File: src/rtl/ldpc_iter_controller.sv
// ldpc_iter_controller
// Outer-loop controller of the LDPC decoder. It releases the check-row counter
// for one sweep per iteration and ORs the per-row syndrome bits. At the end of
// each sweep it either finishes the frame (clean syndrome, iteration budget
// spent, or sweep watchdog expired) or pulses the variable-node update and
// starts the next sweep. All outputs come straight from flops.
module ldpc_iter_controller #(
  parameter int log2m         = 3,
  parameter int m             = 6,
  parameter int max_iter      = 8,
  parameter int log2_max_iter = 4
) (
  input  logic                     clk,
  input  logic                     rst,
  input  logic                     start,
  input  logic [log2m-1:0]         check_iter_count,
  input  logic [1:0]               check_state,
  input  logic                     row_valid,
  input  logic                     row_parity,
  output logic                     ctr_rst,
  output logic                     var_update,
  output logic [log2_max_iter-1:0] iter_num,
  output logic                     busy,
  output logic                     done,
  output logic                     success,
  output logic                     err
);

  localparam int                       wd_w       = log2m + 2;
  localparam logic [wd_w-1:0]          wd_limit   = wd_w'(2 * m - 1);
  localparam logic [wd_w-1:0]          wd_one     = wd_w'(1);
  localparam logic [log2_max_iter-1:0] iter_last  = log2_max_iter'(max_iter - 1);
  localparam logic [log2_max_iter-1:0] iter_one   = log2_max_iter'(1);
  localparam logic [1:0]               phase_done = 2'd2;

  typedef enum logic [1:0] {
    IDLE,
    SWEEP,
    VUPD,
    DONE
  } state_e;

  state_e                   state_q, state_d;
  logic                     ctr_rst_q, ctr_rst_d;
  logic                     var_update_q, var_update_d;
  logic [log2_max_iter-1:0] iter_num_q, iter_num_d;
  logic                     busy_q, busy_d;
  logic                     done_q, done_d;
  logic                     success_q, success_d;
  logic                     err_q, err_d;
  logic                     syn_fail_q, syn_fail_d;
  logic [wd_w-1:0]          wd_q, wd_d;
  logic                     fail_now;

  // The row index is informational only; it feeds no decision here.
  logic unused_row_index;
  assign unused_row_index = ^check_iter_count;

  // Syndrome including the row presented in the current cycle, so the row
  // sampled in the sweep's exit cycle still counts.
  assign fail_now = syn_fail_q | (row_valid & row_parity);

  // Next-state and next-output decode for the iteration FSM.
  always_comb begin
    // NOTE: every _d takes its held value first, so no path through the case
    // leaves a signal unassigned and no latch is inferred.
    state_d      = state_q;
    ctr_rst_d    = ctr_rst_q;
    var_update_d = var_update_q;
    iter_num_d   = iter_num_q;
    busy_d       = busy_q;
    done_d       = done_q;
    success_d    = success_q;
    err_d        = err_q;
    syn_fail_d   = syn_fail_q;
    wd_d         = wd_q;

    case (state_q)
      IDLE, DONE: begin
        if (start) begin
          state_d    = SWEEP;
          ctr_rst_d  = 1'b0;
          busy_d     = 1'b1;
          iter_num_d = '0;
          done_d     = 1'b0;
          success_d  = 1'b0;
          err_d      = 1'b0;
          syn_fail_d = 1'b0;
          wd_d       = '0;
        end
      end

      SWEEP: begin
        syn_fail_d = fail_now;
        wd_d       = wd_q + wd_one;
        if (check_state == phase_done) begin
          ctr_rst_d = 1'b1;
          if (!fail_now) begin
            state_d   = DONE;
            done_d    = 1'b1;
            success_d = 1'b1;
            busy_d    = 1'b0;
          end else if (iter_num_q == iter_last) begin
            state_d   = DONE;
            done_d    = 1'b1;
            success_d = 1'b0;
            busy_d    = 1'b0;
          end else begin
            state_d      = VUPD;
            var_update_d = 1'b1;
          end
        end else if (wd_q == wd_limit) begin
          // Row counter never reported the end of the sweep: give up.
          state_d   = DONE;
          ctr_rst_d = 1'b1;
          done_d    = 1'b1;
          success_d = 1'b0;
          err_d     = 1'b1;
          busy_d    = 1'b0;
        end
      end

      VUPD: begin
        state_d      = SWEEP;
        var_update_d = 1'b0;
        ctr_rst_d    = 1'b0;
        iter_num_d   = iter_num_q + iter_one;
        syn_fail_d   = 1'b0;
        wd_d         = '0;
      end

      default: begin
        state_d = IDLE;
      end
    endcase
  end

  // State and output registers; an asynchronous reset abandons any frame.
  always_ff @(posedge clk or negedge rst) begin
    // NOTE: non-blocking assignments here so every flop samples the values
    // from before this edge, independent of statement order.
    if (!rst) begin
      state_q      <= IDLE;
      ctr_rst_q    <= 1'b1;
      var_update_q <= 1'b0;
      iter_num_q   <= '0;
      busy_q       <= 1'b0;
      done_q       <= 1'b0;
      success_q    <= 1'b0;
      err_q        <= 1'b0;
      syn_fail_q   <= 1'b0;
      wd_q         <= '0;
    end else begin
      state_q      <= state_d;
      ctr_rst_q    <= ctr_rst_d;
      var_update_q <= var_update_d;
      iter_num_q   <= iter_num_d;
      busy_q       <= busy_d;
      done_q       <= done_d;
      success_q    <= success_d;
      err_q        <= err_d;
      syn_fail_q   <= syn_fail_d;
      wd_q         <= wd_d;
    end
  end

  assign ctr_rst    = ctr_rst_q;
  assign var_update = var_update_q;
  assign iter_num   = iter_num_q;
  assign busy       = busy_q;
  assign done       = done_q;
  assign success    = success_q;
  assign err        = err_q;

endmodule
File: config.mk
export PLATFORM = ihp-sg13g2
export DESIGN_NAME = ldpc_iter_controller
export DESIGN_NICKNAME = d
export VERILOG_FILES = /design/src/rtl/ldpc_iter_controller.sv
export SDC_FILE = /design/constraint.sdc
export NUM_CORES = 1
export LEC_CHECK = 0
export ABC_AREA = 1
export BUFFER_PORTS_ARGS = -buffer_cell sg13g2_buf_2
export CORE_AREA = 25 25 88 91
export CTS_CLUSTER_SIZE = 8
export DETAILED_ROUTE_END_ITERATION = 6
export DIE_AREA = 0 0 113 116
export SYNTH_ARGS = -nofsm -noshare
export SYNTH_HDL_FRONTEND = slang
export SYNTH_SLANG_ARGS = --single-unit
File: constraint.sdc
create_clock -name clk -period 2.45 [get_ports clk]
set_clock_uncertainty 0.05 [all_clocks]
set_input_delay 0.1225 -clock clk [delete_from_list [all_inputs] [get_ports clk]]
set_output_delay 0.1225 -clock clk [all_outputs]
set_load 0.005 [all_outputs]
==> results of run 1 <==
==> worst paths after layout <==
path	slack, ps	cells after the start	endpoint	startpoint
worst max-delay path	1380	7	busy	iter_num[0]
worst min-delay path	80	1	state_q[1]	rst
worst max register to register	1380	7	busy	iter_num[0]
worst min register to register	240	2	success	success
max in group asynchronous	1970	2	iter_num[3]	rst
min in group clk	120	4	wd_q[2]	start
==> cell type report <==
| cell class | instances | area, um2 | area share |
|---|---|---|---|
| sequential | 18 | 881.8 | 0.4865 |
| timing repair buffer | 18 | 159.7 | 0.08809 |
| inverter | 20 | 121.6 | 0.06707 |
| clock buffer | 5 | 45.36 | 0.02502 |
| clock inverter | 2 | 10.89 | 0.006006 |
| multi-input combinational | 68 | 593.3 | 0.3273 |
==> stage by stage <==
| step | setup WS, ps | total power [mW] | utilization | hold WS (ps) | area (um2) |
|---|---|---|---|---|---|
| 3_3_place_gp | 1434 | 0.9063 | 0.4380 | 226.1 | 1756 |
| 5_1_grt | 1262 | 1.094 | 0.4520 | 58.30 | 1813 |
| 2_1_floorplan | 1533 | 0.8065 | - | 169.5 | 1597 |
| 4_1_cts | 1378 | 1.030 | 0.4520 | 81.61 | 1813 |
| 3_5_place_dp | 1405 | 0.9204 | 0.4380 | 228.7 | 1756 |
| 6_report | 1378 | 1.020 | 0.4520 | 82.90 | 1813 |
==> registers in the layout, indices dropped and copies added (netlist names) <==
register,count
syn_fail_q,1
busy,1
var_update,1
success,1
iter_num,4
ctr_rst,1
wd_q,5
err,1
state_q,2
done,1
==> cell usage in the layout (no fill, tap or decap) <==
master            n
sg13g2_inv_4      2
sg13g2_nand2b_1   1
sg13g2_inv_1     19
sg13g2_nor2b_1    2
sg13g2_nand2_1   19
sg13g2_nor2_1     9
sg13g2_buf_1      2
sg13g2_inv_2      1
sg13g2_o21ai_1   10
sg13g2_and2_1     1
sg13g2_buf_2     21
sg13g2_nand3b_1   1
sg13g2_a21oi_1    8
sg13g2_nand3_1    5
sg13g2_a21o_1     1
sg13g2_nor3_2     1
sg13g2_nand2_2    2
sg13g2_nor3_1     3
sg13g2_nor2_2     5
sg13g2_dfrbpq_1  18
==> logic make-up after synthesis <==
group                  Yosys count  share of synthesized area
AOI/OAI and AO/OA               19                     0.1102
DFF                             18                     0.5523
and+or+nand+nor                 49                     0.2614
buffers and inverters           20                    0.07614
==> where the power goes <==
group,switching [mW],internal [mW]
combinational,0.188,0.120
clock,0.0662,0.0430
sequential,0.0448,0.557
==> per-layer routing <==
| layer | share of wire | up-vias | track usage |
|---|---|---|---|
| Metal3 | 0.47 | 5 | 0.05851 |
| Metal5 | 0 | - | 0 |
| Metal4 | 0.0089 | 0 | 0 |
| Metal1 | - | 395 | - |
| Metal2 | 0.52 | 320 | 0.07173 |
==> impl.org, run 1 <==
** Setup path
- Crit-path most repeated cell :: sg13g2_nand2_1
- Cell-by-cell listing of the critical path :: nand3_1, nor2_1, nor2_2, nor2b_1, nand2_2, nand2_1, nand2_1
- Library cell contributing the largest single delay on the critical path :: sg13g2_dfrbpq_1
- Largest fanout of any net on the critical path :: 7
- Buffers & Inverters on Critical Path :: 0
- Critical path required time :: 2490 ps
- STA classifies the critical path startpoint as a flop.
- Broken down by cell family, the worst path's largest delay share belongs to simple AND/OR/NAND/NOR gates.
- Crit Path Category :: reg -> reg
- WP data arrival :: 1110 ps
- Type of element capturing the critical path :: flop
- On the worst path, the slowest cell contributes a delay of 250 ps.

** Synth
- Synthesis produced a netlist whose cell count is 106.
- For this run, the number of Yosys warnings is 1.
- Cell type with the largest total area after synthesis :: sg13g2_dfrbpq_1
- The share of the Yosys chip area taken by registers is 0.5523.
- Ranked by instance count, the synthesized netlist is headed by 19 x sg13g2_nand2_1, 18 x sg13g2_dfrbpq_1, 17 x sg13g2_inv_1.
- Post-synthesis average cell area :: 15.06 um2
- Number of distinct standard cells referenced by the synthesized netlist :: 18
- Yosys instantiated no cell more often than sg13g2_nand2_1.
- The share of synthesized area in the top cell type comes to 0.5523.
- The synthesized design contains 18 register bits.
- For this run, the leading register cell type out of synthesis is sg13g2_dfrbpq_1.
- After synthesis the cells add up to 0.001597 mm2.
- Post-Synthesis Net Count :: 116
- Cell types occupying the most area after synthesis :: sg13g2_dfrbpq_1 55%, sg13g2_nand2_1 8.6%, sg13g2_inv_1 5.8%

** Route
- Wire length on Metal2 :: 1.464 mm
- Via-to-Cell Ratio :: 5.496
- Amount of wire on Metal4 after detailed routing :: 25 um
- Across all layers, the routed design uses 720 vias.
- Dividing the detail-routed wire length by the instance count gives 21.43 um.
- Routed wl Metal3 :: 1.317 mm
- Detailed-router iteration count before antenna repair :: 2
- Detailed-route wire length :: 2.807 mm
- 1st-iter DRT viols :: 37
- Number of remaining DRC errors :: 0
- The detail route stage leaves a number of antenna-violating nets equal to 0.

** Timing
- Minimum clock period after layout :: 1072 ps
- Worst max-slew margin expressed relative to the limit :: 0.9090
- Static timing analysis puts the maximum clock frequency at 0.9327 GHz.
- The count of final hold-check violations is 0.
- RSZ-0062 raised after global routing :: no
- Max-fanout violation count :: 0
- Slew Viols, Final :: 0
- Setup violations remaining at the end of the flow were counted as 0.
- Fin Setup TNS :: 0 ps
- Of the available clock period, the critical path in the final layout requires 0.4376.
- For the pin with the worst max-slew slack, the measured transition is 228.2 ps.

** Die
- Area inside the core boundary :: 0.004010 mm2
- Initial core utilization :: 0.3982
- Number of tapcells :: 0
- Chip width :: 113 um
- Std cell rows :: 17
- 20 I/O pins were placed.
- In this run the vertical extent of the chip is 116 um.
- The die covers 0.01311 mm2.

** Cells and area
- Synth-to-layout area growth :: 13.52%
- In the final design database the tool counted 141 nets.
- Share of post-route cells with drive strength above 1 :: 0.2443
- Antenna diode instance count :: 0
- The layout has 251 filler cells.
- Excluding fillers, the count of instances in the completed layout stands at 131.

** Clock tree
- In this run, post-CTS hold repair placed 0 buffers.
- Post-CTS repair changed the size of 0 cells.
- In this run the number of H-tree levels came out at 2.
- The later pin in the worst-skew pair is clocked with a latency of 200 ps.
- In this run the clock root is driven by a sg13g2_buf_2.
- Once the clock tree was built, the setup fixing pass inserted 0 buffers.
- TritonCTS clock tree :: built
- Buffers from clock root to sink, at most :: 2
- Clk pin slew, worst setup/hold paths :: 60 ps
- Number of sinks handled by clock tree synthesis :: 18
- The number of clock buffers added by TritonCTS is 5.

** Power
- In this run the static leakage power is 143.1 nW.
- The worst-case IR drop observed on VDD is 3.064 mV.
- Cell Pwr Density :: 562.7 mW/mm2

** Global route
- Number of antenna violations at the first check in global routing :: 0
- Residual overflow from global routing :: 0
- Across every metal layer, demand over resource in global routing totals 0.03233.
- Entering global routing, the biggest net connects 9 pins.
- Vias in the first global route :: 711
- Wire length of the first global-routing pass :: 4.334 mm

** Placement
- Dpl cells :: 124
- Detailed placement HPWL :: 2.155 mm
- Routability-driven placement finished with a final weighted congestion of 0.5059.
- During placement, the flow inserted port buffers numbering 16.

** Run
- Across the run, the number of max-cap violations was 0.

** Hold path
- Worst min-delay path class :: in -> async

** Run status
- Outcome :: completed
(Power assumes the default switching activity.)
==> inputs of run 2 (changes only) <==
- clock period: 2.45 -> 1 ns (I/O delays scaled with it)
==> run 2 against run 1 <==
Register-to-register slack worse by 1300 ps. Sequential cell count unchanged. Die area unchanged. Non-clock buffer count up 12. First-iteration DRC count down 30%. Global-route usage down 0.10 points. Largest cell class unchanged. Largest power group unchanged.
==> impl.org, run 2 (synthesized netlist as in run 1, its figures left out) <==
** Route
- Detailed-route wire length :: 2.766 mm
- Detailed-router iteration count before antenna repair :: 3
- Detailed routing placed a total of 1.240 mm of wire on Metal3.
- For this block, wires on Metal2 add up to 1.523 mm.
- Vias post-DR :: 735
- In the detailed route, the total length drawn on Metal4 is 2 um.
- The detailed router used layers up to and including Metal4.
- The first routing iteration left 26 violations.
- Once detail routing completed, the nets flagged for antenna violations numbered 0.
- Dividing the detail-routed via count by the number of cells gives 5.140.
- In the routed design, unresolved DRC markers number 0.
- Dividing the detail-routed wire length by the instance count gives 19.34 um.

** Setup path
- Critical path required time :: 1020 ps
- The worst setup path is captured at a flop.
- The slowest stage of the critical path is the sg13g2_dfrbpq_2 cell.
- Family with the most delay on the worst path :: simple AND/OR/NAND/NOR gates
- Buffers & Inverters on Critical Path :: 2
- Crit Path Category :: reg -> reg
- Cell-by-cell listing of the critical path :: inv_4, nand2_2, inv_4, nand3_1, nand2_2, nand2_1, nand2_1
- Max stage delay on crit path :: 200 ps
- WP data arrival :: 950 ps
- Along the worst path, the maximum fanout reaches 6.
- Sort of element at the start of the critical path :: flop

** Global route
- The number of antenna violations at the first check in global routing was 0.
- Residual overflow from global routing :: 0
- Wire length of the first global-routing pass :: 4.384 mm
- Entering global routing, the biggest net connects 8 pins.
- Vias in the first global route :: 725
- For this run, the total global-route usage over all layers was measured as 0.03131.

** Timing
- Setup violations remaining at the end of the flow were counted as 0.
- Fin crit share :: 0.9318
- Worst-margin pin slew :: 202.8 ps
- The number of max-fanout violations in the final report was 0.
- Worst max-slew margin expressed relative to the limit :: 0.9191
- Final number of hold-violating endpoints :: 0
- For the final routed database, the setup TNS stands at 0 ps.
- Setup repair after global routing could not meet its margin everywhere.
- Based on the critical path, the design can be clocked at up to 1.073 GHz.
- Minimum clock period after layout :: 931.8 ps
- Slew Viols, Final :: 0

** Power
- The worst-case IR drop observed on VDD is 7.042 mV.
- Clock power frac :: 0.099
- Fraction of power spent switching nets :: 0.2929
- Switching power :: 0.7618 mW
- In this run the power density over the cells is 1343 mW/mm2.
- The analysis attributes to cell leakage a power of 135.8 nW.
- Comb pwr share :: 0.339
- The completed layout was analyzed and its total power is 2.601 mW.
- Relative contribution of sequential cells to total power :: 0.561
- P_int :: 1.839 mW

** Clock tree
- Buffers from clock root to sink, at most :: 2
- Buffers inserted during clock tree synthesis total 5.
- CTS Root Buffer Type :: sg13g2_buf_2
- Buffers inserted to repair hold after CTS numbered 0.
- Clock H-tree levels :: 2
- Clk pin slew, worst setup/hold paths :: 50 ps
- Clk Latency, worst-skew pair :: 180 ps
- TritonCTS clock tree :: built
- For this design, the sink count on the clock tree is 18.

** Cells and area
- Synth-to-layout area growth :: 21.25%
- The library cells used most frequently in the layout, excluding fill and tap cells, are 23 x sg13g2_buf_2, 19 x sg13g2_inv_1, 18 x sg13g2_nand2_1, 15 x sg13g2_dfrbpq_1, 12 x sg13g2_buf_1.
- After filler insertion, the fill cell instance count of the layout stands at 249.
- In the final layout, the share of cells above drive strength 1 is 0.2937.
- The register with the most flip-flops in the final layout is wd_q.
- Leaving out fill and tap cells, the most frequent cell in the layout is sg13g2_buf_2.
- The register with the most flip-flops in the layout has 5 of them.
- 0 antenna diodes ended up in the layout.
- Post-layout net count :: 153

** Run
- Max-cap violations in this run came to 0.

** Die
- Std cell rows :: 17
- The floorplan step set the die height to 116 um.
- Initial core utilization :: 0.3982
- Area of the die :: 0.01311 mm2
- Number of tapcells :: 0
- Area inside the core boundary :: 0.004010 mm2
- Chip width :: 113 um
- Pin placement for this block handled 20 I/O pins.

** Run status
- Outcome :: completed

** Placement
- Port buffering added 16 buffers.
- GP Congestion :: 0.5050
- Detailed placement HPWL :: 2.219 mm

** Hold path
- The worst hold path belongs to the class in -> async.
-- run 2: per-layer routing --
layer,up-vias,track usage
Metal1,418,-
Metal2,315,0.07384
Metal3,2,0.05319
Metal4,0,0
Metal5,-,0
-- run 2: per-stage QoR --
step           hold WS (ps)  worst slack, ps  std cells  instance area (um2)    util
6_report              25.51            68.24        143                 1936  0.4828
5_1_grt               13.85           -5.462        143                 1936  0.4828
4_1_cts               25.56            29.18        139                 1871  0.4665
3_5_place_dp          218.4            48.72        132                 1814  0.4525
3_3_place_gp          217.6            59.04        132                 1814  0.4525
2_1_floorplan         97.01            83.28        106                 1597       -
-- run 2: power groups by stage --
stage	Combinational [mW]	Clock, mW	Sequential, mW
3_3_place_gp	0.795	0	1.46
5_1_grt	1.00	0.304	1.48
2_1_floorplan	0.501	0	1.47
4_1_cts	0.827	0.269	1.45
6_report	0.883	0.259	1.46
3_5_place_dp	0.823	0	1.47
-- run 2: layout make-up --
class,instances,area (um2),share of cell area
inverter,20,121.6,0.06279
clock buffer,5,45.36,0.02343
multi-input combinational,68,620.5,0.3205
clock inverter,2,10.89,0.005623
timing repair buffer,30,250.4,0.1293
sequential,18,887.2,0.4583
-- run 2: timing repair --
action,4_1_cts,5_1_grt
resized for setup,0,9
setup buffers,0,4
setup endpoints to repair,0,9
-- run 2: worst paths after layout --
path / startpoint / end / slack (ps) / cells past startpoint
setup / recovery: state_q[1] / busy / 70 / 7
hold / removal: rst / var_update / 30 / 1
setup reg to reg: state_q[1] / busy / 70 / 7
hold reg to reg: success / success / 240 / 2
max in group asynchronous: rst / wd_q[2] / 610 / 2
min in group clk: check_state[1] / success / 90 / 5
==> inputs of run 3 (changes only) <==
- MAX_ROUTING_LAYER: unset -> Metal4
- PLACE_DENSITY_LB_ADDON: unset -> 0.08
- SLEW_MARGIN: unset -> 20
==> run 3 against run 2 <==
Hold slack improved by 22 ps. Non-clock buffer count up 1. Largest power group unchanged. Cell count rose by 0.70%. Setup slack better by 1.7 ps. Routed wire length is essentially flat. Highest routed layer unchanged. Register-to-register slack hardly changed. Via count shrank 0.82%. Largest cell class unchanged. Global-route usage rose by 1.5 points. Sequential power hardly changed. Clock power barely moved. Count of clock-buffer cells in the layout stayed put.
==> impl.org, run 3 (synthesized netlist as in run 1, its figures left out) <==
** Placement
- GP Congestion :: 0.6270
- Summing all placed instances gives a cell area of 0.001823 mm2.
- Detailed placement HPWL :: 2.204 mm
- Input and output buffers added on the ports amount to 16.
- Timing analysis after detailed placement gives a worst setup slack of 45.89 ps.

** Power
- For this design the static power due to leakage is 138.3 nW.
- IR analysis of the VDD net gives a maximum drop of 12.95 mV.
- For this design the ratio of total power to cell area is 1330 mW/mm2.
- Clock power frac :: 0.101
- Fraction of power spent switching nets :: 0.2833
- P_int :: 1.846 mW
- Relative contribution of sequential cells to total power :: 0.565
- Comb pwr share :: 0.334
- Switching power :: 0.7298 mW

** Global route
- Residual overflow from global routing :: 0
- For this run, the total global-route usage over all layers was measured as 0.04590.
- Pin count of the biggest net entering global routing :: 9
- The first global-routing pass estimated 4.586 mm of wire.
- The number of global-route vias before repair is 785.
- Number of antenna violations at the first check in global routing :: 0

** Run status
- The flow ran to the end, and the final reports show no timing, DRC or antenna violations.

** Cells and area
- wd_q holds more flip-flops than any other register.
- Area of the multi-input gates :: 607.8 um2
- Post-layout net count :: 154
- The register with the most flip-flops in the layout has 5 of them.
- Antenna diode instance count :: 0
- Share of post-route cells with drive strength above 1 :: 0.2639
- Leading cell types in the layout, fill and taps excluded :: 23 x sg13g2_buf_2, 19 x sg13g2_inv_1, 19 x sg13g2_nand2_1, 17 x sg13g2_dfrbpq_1, 12 x sg13g2_buf_1
- From synthesis to final layout, the design area changed by 21.25%.
- Leaving out fill and tap cells, the most frequent cell in the layout is sg13g2_buf_2.
- Sequential cell area :: 883.6 um2
- Layout fillers :: 246
- Post-route standard cell area excluding fillers :: 0.001936 mm2

** Timing
- Final setup violation count :: 0
- Setup slack on the critical path of the routed design comes to 69.92 ps.
- Worst-margin pin slew :: 241.4 ps
- Achievable clock frequency :: 1.075 GHz
- Slew Viols, Final :: 0
- For the final routed database, the setup TNS stands at 0 ps.
- Fin crit share :: 0.9301
- The count of final hold-check violations came to 0.
- RSZ-0062 raised after global routing :: yes
- Max-fanout violation count :: 0
- The worst path needs 930.1 ps of the cycle, external delays included.
- Headroom to the max-slew limit came out at 0.9037.

** Die
- Initial core utilization :: 0.3982
- The design received a total of 0 well taps at floorplan.
- The floorplan has 17 rows.
- Die outline height :: 116 um
- Chip width :: 113 um
- The region available for standard cell placement spans 0.004010 mm2.
- Area of the die :: 0.01311 mm2
- IO Pins :: 20

** Route
- Detailed-router iteration count before antenna repair :: 4
- Dividing the detail-routed via count by the number of cells gives 5.063.
- Number of nets still failing antenna checks after routing :: 0
- Dividing the detail-routed wire length by the instance count gives 19.22 um.
- Detailed-route wire length :: 2.767 mm
- In the routed design, unresolved DRC markers number 0.
- 1st-iter DRT viols :: 39
- Vias post-DR :: 729

** Clock tree
- The H-tree generated during clock tree synthesis spans 2 levels.
- Counting along the longest clock path gives a buffer depth of 2.
- Number of sinks handled by clock tree synthesis :: 18
- The clock reaches the later pin of the worst-skew pair after 190 ps.
- TritonCTS built the clock tree.
- The tree is rooted in a sg13g2_buf_2.
- Clock-pin slew was measured on the worst setup and hold paths at 60 ps.
- The number of clock buffers added by TritonCTS is 5.

** Run
- Number of max-cap violations :: 0

** Setup path
- Largest fanout of any net on the critical path :: 6
- At the worst endpoint, the required time is 1010 ps.
- Setup slack of the worst register-to-register path :: 70 ps
- Type of element capturing the critical path :: flop
- By startpoint and endpoint, the worst setup path is classified as reg -> reg.
- Sort of element at the start of the critical path :: flop
- Data arrives at the worst endpoint at 940 ps.

** Hold path
- The min-delay analysis places its worst path in the category in -> reg.
[run 3: changes by cell type in the layout (fill, tap and decap cells not counted), sizes merged]
cell | previous run | this run
dlygate4sd3 | 0 | 1
[run 3: final cells by class]
type,instances,share of cell area
Multi-Input combinational cell,68,0.3140
Sequential cell,18,0.4564
Inverter,20,0.06279
Clock buffer,5,0.02343
Timing Repair Buffer,31,0.1378
Clock inverter,2,0.005623
[run 3: worst paths after layout]
| path | to | startpoint | cells after the start |
|---|---|---|---|
| setup / recovery | wd_q[1] | state_q[1] | 7 |
| hold / removal | wd_q[2] | start | 4 |
| setup reg to reg | wd_q[1] | state_q[1] | 7 |
| hold reg to reg | success | success | 2 |
| max in group asynchronous | wd_q[2] | rst | 3 |
| min in group asynchronous | iter_num[3] | rst | 2 |
[run 3: worst max-delay path: stages, from the launching register on]
cell and delay (ps):
sg13g2_dfrbpq_2 200, sg13g2_inv_4 30, sg13g2_nand2_2 60, sg13g2_inv_4 50
sg13g2_nor3_2 120, sg13g2_nor2_2 100, sg13g2_buf_1 80, sg13g2_nor3_1 100
[run 3: power by group through the flow]
stage / logic (mW) / registers [mW] / clock network, mW
final: 0.860 / 1.45 / 0.260
after floorplan: 0.501 / 1.47 / 0
after global placement: 0.819 / 1.46 / 0
after detailed placement: 0.825 / 1.47 / 0
after CTS: 0.831 / 1.45 / 0.273
after global routing: 0.987 / 1.48 / 0.306
[run 3: metal layers]
| layer | routed length, um | track usage |
|---|---|---|
| Metal3 | 1291 | 0.05711 |
| Metal2 | 1474 | 0.07771 |
| Metal4 | 1 | 0 |
| Metal5 | 0 | - |
[run 3: what timing repair did]
item / CTS / global route
hold buffers: 1 / 0
endpoints found under the setup margin: 0 / 7
resized for setup: 0 / 4
hold endpoints to repair: 2 / 0
setup buffers: 0 / 3
[run 3: stage by stage]
| stage | utilization | hold slack, ps | instances | power [mW] |
|---|---|---|---|---|
| 2_1_floorplan | - | 97.01 | 106 | 1.976 |
| 3_3_place_gp | 0.4548 | 183.7 | 133 | 2.283 |
| 3_5_place_dp | 0.4548 | 188.1 | 133 | 2.294 |
| 4_1_cts | 0.4729 | 38.09 | 141 | 2.556 |
| 5_1_grt | 0.4828 | 37.31 | 144 | 2.774 |
| 6_report | 0.4828 | 47.32 | 144 | 2.576 |
